[config.mk]
export PLATFORM = ihp-sg13g2
export DESIGN_NAME = vreg_write_arbiter
export DESIGN_NICKNAME = d
export VERILOG_FILES = /design/src/rtl/vreg_write_arbiter.sv
export SDC_FILE = /design/constraint.sdc
export NUM_CORES = 1
export LEC_CHECK = 0
export ABC_AREA = 1
export BUFFER_PORTS_ARGS = -buffer_cell sg13g2_buf_4
export CAP_MARGIN = 30
export CORE_UTILIZATION = 40
export DETAILED_ROUTE_END_ITERATION = 12
export GPL_TIMING_DRIVEN = 0
export MAX_ROUTING_LAYER = Metal4
export PLACE_DENSITY = 0.78
export SETUP_SLACK_MARGIN = 0.05
export SLEW_MARGIN = 0
export SYNTH_ARGS = -nofsm -noshare
export SYNTH_HDL_FRONTEND = slang
export SYNTH_SLANG_ARGS = --single-unit
[constraint.sdc]
create_clock -name CLK -period 1.1 [get_ports CLK]
set_input_delay 0.165 -clock CLK [delete_from_list [all_inputs] [get_ports CLK]]
set_output_delay 0.165 -clock CLK [all_outputs]
set_load 0.01 [all_outputs]
[src/rtl/vreg_write_arbiter.sv]
// ---------------------------------------------------------------------------
// vreg_write_arbiter
//
// Shares the single write port of the vector register file between N_REQ
// requesters. A round-robin arbiter picks one requester in IDLE, then a
// BURST sequence writes one lane element per clock into the granted
// destination register until the latched length is reached.
//
// Optional build macro: VREG_WARB_PRIO_EN
//   defined   -> requester 0 has fixed top priority; the round-robin pointer
//                is left unchanged by a requester-0 grant.
//   undefined -> pure round-robin over all requesters.
//
// Ports:
//   CLK       rising-edge clock
//   RST       asynchronous, active-low reset
//   REQ       per-requester write request, held until DONE
//   REQ_ADDR  destination register per requester (slice i)
//   REQ_LEN   burst length minus one per requester (slice i)
//   REQ_DATA  current lane element per requester (slice i)
//   GNT       one-hot grant, high for the whole burst
//   BEAT_ACK  element consumed this cycle (requester advances REQ_DATA)
//   DONE      one-cycle pulse on the last beat
//   WE        register file write enable
//   WADDR     register file destination register
//   WLANE     lane being written
//   WDATA     write data
//   BUSY      burst in progress
// ---------------------------------------------------------------------------
module vreg_write_arbiter #(
  parameter int N_REQ     = 4,
  parameter int DATA_SIZE = 32,
  parameter int ADDR_W    = 3,
  parameter int LANE_W    = 3
) (
  input  logic                       CLK,
  input  logic                       RST,
  input  logic [N_REQ-1:0]           REQ,
  input  logic [N_REQ*ADDR_W-1:0]    REQ_ADDR,
  input  logic [N_REQ*LANE_W-1:0]    REQ_LEN,
  input  logic [N_REQ*DATA_SIZE-1:0] REQ_DATA,
  output logic [N_REQ-1:0]           GNT,
  output logic [N_REQ-1:0]           BEAT_ACK,
  output logic [N_REQ-1:0]           DONE,
  output logic                       WE,
  output logic [ADDR_W-1:0]          WADDR,
  output logic [LANE_W-1:0]          WLANE,
  output logic [DATA_SIZE-1:0]       WDATA,
  output logic                       BUSY
);

  localparam int IDX_W = (N_REQ > 1) ? $clog2(N_REQ) : 1;

  typedef enum logic {IDLE, BURST} state_t;

  state_t               state_q, state_d;
  logic [IDX_W-1:0]     ptr_q, ptr_d;
  logic [IDX_W-1:0]     gidx_q, gidx_d;
  logic [ADDR_W-1:0]    addr_q, addr_d;
  logic [LANE_W-1:0]    len_q, len_d;
  logic [LANE_W-1:0]    lane_q, lane_d;
  logic [N_REQ-1:0]     gnt_q, gnt_d;
  logic                 busy_q, busy_d;

  // Per-requester views of the packed input buses.
  logic [ADDR_W-1:0]    addr_arr [N_REQ];
  logic [LANE_W-1:0]    len_arr  [N_REQ];
  logic [DATA_SIZE-1:0] data_arr [N_REQ];

  for (genvar gi = 0; gi < N_REQ; gi++) begin : g_unpack
    assign addr_arr[gi] = REQ_ADDR[gi*ADDR_W +: ADDR_W];
    assign len_arr[gi]  = REQ_LEN[gi*LANE_W +: LANE_W];
    assign data_arr[gi] = REQ_DATA[gi*DATA_SIZE +: DATA_SIZE];
  end

  // Round-robin search starting one past the pointer, wrapping modulo N_REQ.
  logic             rr_found;
  logic [IDX_W-1:0] rr_idx;
  logic [IDX_W-1:0] cand_idx;

  always_comb begin
    rr_found = 1'b0;
    rr_idx   = '0;
    cand_idx = '0;
    for (int off = 1; off <= N_REQ; off++) begin
      cand_idx = IDX_W'((int'(ptr_q) + off) % N_REQ);
      if (!rr_found && REQ[cand_idx]) begin
        rr_found = 1'b1;
        rr_idx   = cand_idx;
      end
    end
  end

  // Requester 0 override; when it wins the pointer is not advanced so the
  // rotation among the remaining requesters is unaffected.
  logic             prio0;
  logic [IDX_W-1:0] win_idx;

`ifdef VREG_WARB_PRIO_EN
  assign prio0 = REQ[0];
`else
  assign prio0 = 1'b0;
`endif

  assign win_idx = prio0 ? '0 : rr_idx;

  // Burst datapath. WE drops combinationally if the granted requester
  // withdraws, so nothing is written for the abandoned lane.
  logic in_burst;
  logic last_beat;

  assign in_burst  = (state_q == BURST);
  assign last_beat = (lane_q == len_q);
  assign WE        = in_burst && REQ[gidx_q];
  assign WADDR     = in_burst ? addr_q : '0;
  assign WLANE     = lane_q;
  assign WDATA     = in_burst ? data_arr[gidx_q] : '0;
  assign GNT       = gnt_q;
  assign BUSY      = busy_q;
  assign BEAT_ACK  = WE ? gnt_q : '0;
  assign DONE      = (WE && last_beat) ? gnt_q : '0;

  always_comb begin
    state_d = state_q;
    ptr_d   = ptr_q;
    gidx_d  = gidx_q;
    addr_d  = addr_q;
    len_d   = len_q;
    lane_d  = lane_q;
    gnt_d   = gnt_q;
    busy_d  = busy_q;
    unique case (state_q)
      IDLE: begin
        if (rr_found) begin
          gidx_d          = win_idx;
          ptr_d           = prio0 ? ptr_q : win_idx;
          addr_d          = addr_arr[win_idx];
          len_d           = len_arr[win_idx];
          lane_d          = '0;
          gnt_d           = '0;
          gnt_d[win_idx]  = 1'b1;
          busy_d          = 1'b1;
          state_d         = BURST;
        end
      end
      BURST: begin
        // Either a completed burst or a withdrawn request ends the burst;
        // the lane counter wraps naturally when LEN is the maximum.
        if (!REQ[gidx_q] || last_beat) begin
          state_d = IDLE;
          gnt_d   = '0;
          busy_d  = 1'b0;
          lane_d  = '0;
        end else begin
          lane_d  = lane_q + LANE_W'(1);
        end
      end
      default: state_d = IDLE;
    endcase
  end

  always_ff @(posedge CLK or negedge RST) begin
    if (!RST) begin
      state_q <= IDLE;
      ptr_q   <= IDX_W'(N_REQ - 1);
      gidx_q  <= '0;
      addr_q  <= '0;
      len_q   <= '0;
      lane_q  <= '0;
      gnt_q   <= '0;
      busy_q  <= 1'b0;
    end else begin
      state_q <= state_d;
      ptr_q   <= ptr_d;
      gidx_q  <= gidx_d;
      addr_q  <= addr_d;
      len_q   <= len_d;
      lane_q  <= lane_d;
      gnt_q   <= gnt_d;
      busy_q  <= busy_d;
    end
  end

endmodule

==> results of run 1 <==
[cell usage after synthesis]
library cell / count
nand2b_1: 67
a21oi_1: 74
dfrbpq_1: 19
nand3_1: 56
o21ai_1: 39
buf_4: 3
nor2b_1: 10
inv_2: 1
nand3b_1: 1
nor3_1: 7
nand4_1: 1
nor2_1: 23
xor2_1: 1
xnor2_1: 4
buf_1: 24
inv_4: 1
a21o_1: 3
buf_2: 2
nand2_2: 9
nor2_2: 9
buf_8: 2
nand2_1: 43
nor2b_2: 1
inv_1: 55
[flip-flops by register name (all words and copies together), names as in the netlist]
name	cells
len_q	3
in_burst	1
gidx_q	2
ptr_q	2
GNT	4
addr_q	3
WLANE	3
BUSY	1
[layout make-up]
type | instances | area, sq um
Timing Repair Buffer | 298 | 4960
Multi-Input combinational cell | 348 | 3430
Fill cell | 295 | 960
Sequential cell | 19 | 936
Buffer | 27 | 631
Inverter | 57 | 370
Clock buffer | 7 | 87.1
Clock inverter | 1 | 5.44
[through the flow]
stage / util, % / instance area (sq um) / cells
after floorplan: - / 4650 / 455
after global placement: 67.6 / 7690 / 664
after detailed placement: 69.7 / 7930 / 697
after CTS: 86.6 / 9850 / 745
after global routing: 91.6 / 10400 / 757
final: 91.6 / 10400 / 757
[critical path, stage by stage (launching register included)]
cell and delay, ps:
dfrbpq_2 220, buf_1 90, nor2_1 130, inv_1 90, nand2_2 40, nand2_1 70
nand2_1 40, nand2_1 80, nand3_1 70, nand2_2 60, buf_2 110, nor2_2 160
a21oi_1 120, nor2b_1 90, nor2_1 70
[where the power goes]
part | switching [uW] | internal [uW]
Combinational | 5180 | 6240
Sequential | 164 | 1390
Clock | 176 | 190
[metal layers]
metal / vias up / wire length, microns / GRT usage [%] / share of wire (%)
Metal1: 2100 / - / - / -
Metal2: 2408 / 12900 / 39.1 / 46
Metal3: 526 / 11200 / 21.9 / 40
Metal4: 0 / 4100 / 2.03 / 15
Metal5: - / 0 / - / 0
[how the worst max path moves through the flow]
| stage | endpoint | slack, ps | start | cells past startpoint |
|---|---|---|---|---|
| 3_5_place_dp | addr_q[2] | -700 | ptr_q[0] | 15 |
| 2_1_floorplan | addr_q[1] | -70 | ptr_q[0] | 12 |
| 5_1_grt | addr_q[0] | -590 | ptr_q[0] | 13 |
| 4_1_cts | addr_q[2] | -360 | ptr_q[0] | 15 |
| 3_3_place_gp | WDATA[18] | -220 | gidx_q[0] | 7 |
| 6_report | addr_q[0] | -460 | ptr_q[0] | 14 |
[repair_timing]
action	CTS	global route
pin swaps	75	37
setup endpoints to repair	60	60
setup buffers	43	19
hold buffers	0	0
resized for setup	201	68
[kinds of logic (layout without fill, tap and decap cells)]
| family | after synthesis | count (layout) | share of synthesized area, % |
|---|---|---|---|
| buffers and inverters | 88 | 390 | 12.9 |
| DFF | 19 | 19 | 20.0 |
| and+or+nand+nor | 227 | 227 | 42.6 |
| xor gates and xnor gates | 5 | 5 | 1.56 |
| AOI/OAI and AO/OA | 116 | 116 | 22.9 |
==> flow_metrics.py, run 1 <==
metrics = {
    "status": {
        "violations": "setup timing",
        "status": "finished, violations left",
    },
    "route": {
        "wl_per_cell_microns": 37.2,
        "viasPerCell": 6.65,
        "drt-pass1-iter-count": 5,
        "wl_microns": 28200,
        "final_antenna_net_count": 0,
        "via_count": 5034,
        "drtIter0Drc": 707,
        "drcViolationCount": 0,
    },
    "pwr": {
        "power.density_nw_per_um2": 1280,
        "power.leakage_uw": 0.224,
        "peakVddDrop_uv": 16100,
        "finalPower_uw": 13300,
    },
    "synthesis": {
        "syn-cell-area_sq_um": 4650,
        "ys_warn_count": 1,
        "synth_cell_type_count": 24,
        "synth_cells": 455,
        "synth-seq-cells": 19,
        "avgSynthCellArea_sq_um": 10.2,
        "synth_top_area_share_pct": 20.0,
        "yosysTopAreaCell": "dfrbpq_1",
        "synth_nets": 613,
        "yosys-top-cells-area": "dfrbpq_1 (20%), a21oi_1 (14%), nand2b_1 (13%)",
        "synth_seq_area_share_pct": 20.0,
    },
    "timing": {
        "min_period_ps": 1560,
        "whs_ps": 276,
        "hold_viol": 0,
        "relSlewSlack_pct": 87.7,
        "setup_viol": 60,
        "skew_ps": 12.3,
        "maxSlewViolCount": 0,
        "setup_ws_ps": -462,
        "period_share_pct": 142,
        "max_freq_ghz": 0.640,
        "drv_fanout": 0,
        "finalSetupTns_ps": -19810,
        "max_slew.worst_pin.slew_ps": 309,
        "rsz0062_at_grt": "true",
    },
    "worst_hold_path": {
        "hold_path_class": "input pin to flop",
        "hp-start": "REQ_LEN[2]",
        "hold_end": "len_q[2]",
        "hold_depth": 5,
    },
    "layout": {
        "final_nets": 914,
        "final_cell_mix": "buf_4 (209), nand2b_1 (67), nand3_1 (56)",
        "area_growth_pct": 124,
        "antenna_cells": 0,
        "drive_gt1_share_pct": 50.7,
        "layout_commonest_cell": "buf_4",
    },
    "setup_path": {
        "r2r-start": "ptr_q[0]",
        "crit_type": "flop to flop",
        "rrSetupSlack_ps": -460,
        "end_kind": "flop",
        "r2r-end": "addr_q[0]",
        "critPathRequiredTime_ps": 1160,
        "cp_max_fo": 6,
        "reg2reg_depth": 14,
        "critPathLaunchType": "flop",
        "arrival_ps": 1620,
    },
    "grt": {
        "antenna_found_initial": 0,
        "grt_pass1_vias": 4475,
        "grt_pass1_wl_microns": 34200,
        "grt_max_degree": 9,
        "grt_util_all_layers_pct": 21.1,
        "gr-total-overflow": 0,
    },
    "floorplan": {
        "fp.dieW_microns": 143,
        "die_h_microns": 143,
        "die_area_sq_um": 20400,
        "start_util_pct": 40.8,
        "rows": 28,
        "nWellTaps": 0,
        "coreArea_sq_um": 11400,
        "io_pins": 210,
    },
    "clock_tree": {
        "cts_inserted_buffers": 5,
        "clock_latency_ps": 200,
        "cts_buffer_depth": 2,
        "cts.sinks": 19,
        "cts_tree": "built",
        "htree_levels": 2,
        "clk_pin_slew_ps": 40,
        "cts-root-buf": "buf_4",
    },
    "placement": {
        "gp_congestion": 0.706,
        "portBuffers": 209,
        "dp_hpwl_microns": 16200,
        "place_ws_ps": -700,
    },
    "job": {
        "maxCapViolCount": 0,
    },
}
Power figures use the tool's default switching activity.
==> run 2, diff against run 1 <==
ABC_AREA = default   (was 1)
CORE_UTILIZATION = 37   (was 40)
CTS_CLUSTER_SIZE = 7   (was default)
==> run 2 against run 1 <==
Compared with the run above: the run still ends with setup timing unresolved; fmax rose by 26%; die area decreased by 8.9%; hold slack got worse by 42 ps; flip-flop and latch count unchanged; final area down 27%; largest cell class unchanged.
==> flow_metrics.py, run 2 <==
metrics = {
    "setup_path": {
        "critPathLaunchType": "flop",
        "arrival_ps": 1070,
        "crit_type": "flop to output port",
        "cp_max_fo": 7,
        "end_kind": "output port",
        "critPathRequiredTime_ps": 940,
    },
    "timing": {
        "period_share_pct": 112,
        "relSlewSlack_pct": 90.6,
        "min_period_ps": 1230,
        "maxSlewViolCount": 0,
        "setup_ws_ps": -135,
        "max_slew.worst_pin.slew_ps": 236,
        "finalSetupTns_ps": -4210,
        "hold_viol": 0,
        "rsz0062_at_grt": "true",
        "skew_ps": 5.10,
        "max_freq_ghz": 0.810,
        "setup_viol": 49,
        "drv_fanout": 0,
    },
    "floorplan": {
        "die_area_sq_um": 18600,
        "fp.dieW_microns": 136,
        "die_h_microns": 136,
        "io_pins": 210,
        "rows": 26,
        "coreArea_sq_um": 9910,
        "nWellTaps": 0,
        "start_util_pct": 38.3,
    },
    "clock_tree": {
        "cts_tree": "built",
        "cts.sinks": 19,
        "cts_hold_buf": 0,
        "clk_pin_slew_ps": 40,
        "cts_inserted_buffers": 5,
        "htree_levels": 2,
        "cts-root-buf": "buf_4",
        "cts_buffer_depth": 2,
        "clock_latency_ps": 190,
    },
    "grt": {
        "metal2_usage_pct": 26.6,
        "top_usage_layer": "Metal2",
        "grtUsagemetal3_pct": 16.9,
        "grt_pass1_vias": 2654,
        "gr-total-overflow": 0,
        "grt_max_degree": 9,
        "grt_use_metal4_pct": 0,
        "antenna_found_initial": 0,
        "grt_util_all_layers_pct": 14.7,
        "grt_pass1_wl_microns": 21300,
    },
    "synthesis": {
        "synthFlopType": "dfrbpq_1",
        "synth_cell_type_count": 27,
        "synth_nets": 371,
        "yosys-top-cells-area": "mux4_1 (33%), dfrbpq_1 (25%), and2_1 (12%)",
        "synth_cells": 213,
        "synth-seq-cells": 19,
        "synthTopCellsByCount": "and2_1 (50), mux4_1 (33), inv_1 (29)",
        "synth.most_common_cell": "and2_1",
        "syn-cell-area_sq_um": 3790,
        "synth_top_area_share_pct": 33.1,
        "ys_warn_count": 1,
        "yosysTopAreaCell": "mux4_1",
        "avgSynthCellArea_sq_um": 17.8,
        "synth_seq_area_share_pct": 24.5,
    },
    "layout": {
        "multi_input_area_sq_um": 2550,
        "seq_area_sq_um": 934,
        "final_cells": 457,
        "final_nets": 616,
        "antenna_cells": 0,
        "fin_area_sq_um": 7640,
        "drive_gt1_share_pct": 57.5,
        "layout_commonest_cell": "buf_4",
        "final_cell_mix": "buf_4 (219), and2_1 (45), mux4_1 (33)",
        "area_growth_pct": 101,
        "largest_register_ffs": 4,
        "num-fill-cells": 394,
    },
    "pwr": {
        "intPower_uw": 5210,
        "netSwitchingFraction_pct": 30.1,
        "comb_power_share_pct": 75.2,
        "peakVddDrop_uv": 11100,
        "p_switching_uw": 2240,
        "power.density_nw_per_um2": 975,
        "p_seq_share_pct": 20.4,
        "power.leakage_uw": 0.240,
        "clkPwrFrac_pct": 4.4,
    },
    "route": {
        "drt-pass1-iter-count": 4,
        "wl_per_cell_microns": 33.1,
        "final_antenna_net_count": 0,
        "drtIter0Drc": 111,
        "via_count": 2428,
        "drcViolationCount": 0,
        "viasPerCell": 5.31,
        "wl_microns": 15100,
    },
    "placement": {
        "dp_hpwl_microns": 13300,
        "gp_congestion": 0.681,
        "dp.cells": 438,
        "dpl_cell_area_sq_um": 6940,
        "portBuffers": 209,
    },
    "status": {
        "status": "finished, violations left",
        "violations": "setup timing",
    },
    "job": {
        "maxCapViolCount": 0,
    },
    "worst_hold_path": {
        "hold_path_class": "input pin to flop",
    },
}
[run 2: cell types whose count changed in the layout (fill, tap and decap cells not counted), moves of 22 or more]
cell / before / now
a21oi_1: 38 / 2
a21oi_2: 36 / 2
and2_1: 0 / 45
buf_1: 43 / 12
buf_16: 29 / 7
buf_8: 38 / 14
mux4_1: 0 / 33
nand2_1: 36 / 2
nand2b_1: 67 / 3
nand3_1: 56 / 1
o21ai_1: 39 / 6
[run 2: timing repair]
item	CTS	global route
setup buffers	9	6
resized for setup	60	18
pin swaps	8	10
endpoints found under the hold margin	0	0
setup endpoints to repair	59	56
[run 2: cells by family (layout without fill, tap and decap cells)]
| logic type | count (synthesis) | after routing | share of synthesized area [%] |
|---|---|---|---|
| and+or+nand+nor | 74 | 74 | 17.6 |
| xor gates and xnor gates | 5 | 5 | 1.91 |
| AOI/OAI and AO/OA | 23 | 23 | 6.98 |
| DFF | 19 | 19 | 24.5 |
| muxes | 47 | 47 | 39.8 |
| buffers and inverters | 45 | 289 | 9.09 |
[run 2: path summary, 6_finish.rpt]
kind	slack [ps]	end	from	cells past startpoint
max	-130	DONE[0]	gidx_q[0]	7
min	230	addr_q[1]	REQ_ADDR[10]	4
max reg2reg	-60	GNT[3]	gidx_q[0]	8
min reg2reg	320	BUSY	BUSY	1
max in group asynchronous	490	len_q[1]	RST	3
min in group asynchronous	310	WLANE[0]	RST	2
[run 2: power groups by stage]
stage	Sequential, uW	Combinational (uW)	Clock (uW)
after floorplan	1500	2780	0
after global placement	1510	4500	0
after detailed placement	1520	4660	0
after CTS	1520	5300	330
after global routing	1550	5920	353
final	1520	5600	327
[run 2: per-layer routing]
layer | routed length, microns | part of all wire, %
Metal2 | 7730 | 51
Metal5 | 0 | 0
Metal3 | 7260 | 48
Metal4 | 131 | 0.87
[run 2: stage by stage]
step                setup WS, ps  total power (uW)  utilization (%)  hold slack, ps
floorplan                   52.9              4290                -             262
global placement           -85.4              6020             68.9             304
detailed placement          -346              6180             70.1             303
CTS                         -141              7160             75.1             229
global route                -189              7820             77.1             239
finish                      -135              7450             77.1             234
[run 2: area by class of cell]
cell class	instances	area share (%)
timing repair buffer	239	47.7
multi-input combinational	149	33.4
sequential	19	12.2
buffer	15	3.40
inverter	29	2.30
clock buffer	5	0.950
clock inverter	1	0.0712
[run 2: worst max-delay path, stage by stage (launching register included)]
cell,delay (ps)
dfrbpq_1,180
buf_8,80
mux4_1,200
nand2_2,80
inv_4,30
and2_2,110
and2_2,120
buf_8,70
==> run 3, diff against run 2 <==
PLACE_DENSITY = default   (was 0.78)
PLACE_DENSITY_LB_ADDON = 0.25   (was default)
==> run 3 against run 2 <==
Compared with the run above: the flow still finishes with violations (setup timing); combinational power rose by 4%; utilization rose by 1.0 points; first-iteration DRC count fell by 23%; clock skew fell by 2.3 ps; final cell count rose by 1.1%; via count rose by 2.1%; flip-flop and latch count did not move; worst setup slack got worse by 70 ps; hold slack improved by 1.0 ps; register-to-register slack got worse by 140 ps; largest power group unchanged; die area did not move.
==> flow_metrics.py, run 3 (synthesized netlist as in run 2, its figures left out) <==
metrics = {
    "pwr": {
        "power.density_nw_per_um2": 987,
        "peakVddDrop_uv": 23800,
        "power.leakage_uw": 0.236,
    },
    "route": {
        "wl_per_cell_microns": 33.2,
        "wl_microns": 15300,
        "via_count": 2478,
        "drt-pass1-iter-count": 4,
        "drtIter0Drc": 86,
        "final_antenna_net_count": 0,
        "drcViolationCount": 0,
        "viasPerCell": 5.36,
    },
    "grt": {
        "grt_util_all_layers_pct": 14.9,
        "grt_max_degree": 9,
        "grt_pass1_wl_microns": 21600,
        "antenna_found_initial": 0,
        "gr-total-overflow": 0,
        "grt_pass1_vias": 2685,
    },
    "setup_path": {
        "crit_type": "flop to flop",
        "r2r-end": "addr_q[2]",
        "slowest_delay_ps": 200,
        "cp_max_fo": 7,
        "critPathRequiredTime_ps": 1120,
        "r2r-start": "ptr_q[1]",
        "path_cells": "nand2b_2, a21oi_2, o21ai_1, buf_4, buf_16, buf_16, mux2_1, a221oi_1",
        "cpMostUsedCell": "buf_16",
        "end_kind": "flop",
        "rrSetupSlack_ps": -200,
        "critPathLaunchType": "flop",
        "arrival_ps": 1330,
        "critPathSlowestCell": "dfrbpq_2",
        "reg2reg_depth": 8,
    },
    "placement": {
        "portBuffers": 209,
        "dp_hpwl_microns": 13000,
        "place_ws_ps": -322,
        "gp_congestion": 0.679,
        "dp.cells": 438,
    },
    "floorplan": {
        "coreArea_sq_um": 9910,
        "start_util_pct": 38.3,
        "io_pins": 210,
        "die_h_microns": 136,
        "die_area_sq_um": 18600,
        "nWellTaps": 0,
        "rows": 26,
        "fp.dieW_microns": 136,
    },
    "layout": {
        "antenna_cells": 0,
        "drive_gt1_share_pct": 58.4,
        "utilization_pct": 78.2,
        "area_growth_pct": 104,
        "final_nets": 621,
        "largest_register_ffs": 4,
        "final_cells": 462,
        "final_cell_mix": "buf_4 (219), and2_1 (48), mux4_1 (33)",
        "layout_commonest_cell": "buf_4",
    },
    "worst_hold_path": {
        "hold_depth": 4,
        "hold_end": "addr_q[1]",
        "hold_path_class": "input pin to flop",
        "hp-start": "REQ_ADDR[10]",
    },
    "clock_tree": {
        "cts_inserted_buffers": 5,
        "clk_pin_slew_ps": 40,
        "cts.sinks": 19,
        "clock_latency_ps": 180,
        "cts-root-buf": "buf_4",
        "cts_hold_buf": 0,
        "cts_buffer_depth": 2,
        "htree_levels": 2,
        "cts_tree": "built",
    },
    "timing": {
        "skew_ps": 2.83,
        "setup_viol": 53,
        "max_slew.worst_pin.slew_ps": 227,
        "min_period_ps": 1300,
        "period_share_pct": 119,
        "setup_ws_ps": -204,
        "relSlewSlack_pct": 90.9,
        "whs_ps": 235,
        "max_freq_ghz": 0.767,
        "maxSlewViolCount": 0,
        "rsz0062_at_grt": "true",
        "hold_viol": 0,
        "drv_fanout": 0,
    },
    "status": {
        "status": "finished, violations left",
        "violations": "setup timing",
    },
    "job": {
        "maxCapViolCount": 0,
    },
}
run 3: area by class of cell:
| class | count | area (sq um) |
|---|---|---|
| clock buffers | 5 | 72.6 |
| fillers | 386 | 2160 |
| flip-flops and latches | 19 | 936 |
| plain buffers | 15 | 241 |
| multi-input cells | 149 | 2560 |
| inverters | 29 | 178 |
| repair buffers | 244 | 3750 |
| clock inverters | 1 | 5.44 |
run 3: worst max-delay path, delay by kind of cell, from the launching register on:
kind / cells / cell delay, ps
simple gates: 1 / 100
flops: 1 / 200
compound gates: 3 / 380
mux: 1 / 160
buf+inv: 3 / 300
run 3: power breakdown:
part / internal, uW / switching (uW)
Clock: 169 / 148
Combinational: 3780 / 2020
Sequential: 1370 / 160
Total: 5320 / 2320
run 3: per-layer routing:
| layer | vias up | track usage [%] | routed length, microns |
|---|---|---|---|
| Metal5 | - | - | 0 |
| Metal4 | 0 | 0 | 41 |
| Metal3 | 12 | 16.6 | 7140 |
| Metal2 | 1159 | 27.5 | 8170 |
| Metal1 | 1307 | - | - |
run 3: metrics by stage:
stage	cell area (sq um)	power, uW	setup TNS (ps)
final	7750	7650	-4890
after CTS	7460	7140	-4600
after floorplan	3790	4290	0
after global placement	6830	6000	-1160
after detailed placement	6940	6180	-9980
after global routing	7750	8010	-8100
run 3: timing repair:
action | CTS | global route
endpoints found under the setup margin | 59 | 60
hold endpoints to repair | 0 | 0
setup buffers | 14 | 8
gates resized for setup | 61 | 30
pin swaps | 10 | 8
run 3: how the worst max path moves through the flow:
stage,startpoint,to,cells after the start
after global routing,ptr_q[1],addr_q[2],8
after CTS,gidx_q[0],DONE[2],7
after floorplan,ptr_q[1],addr_q[1],7
after detailed placement,REQ[1],len_q[0],9
after global placement,REQ[3],len_q[0],6
final,ptr_q[1],addr_q[2],8
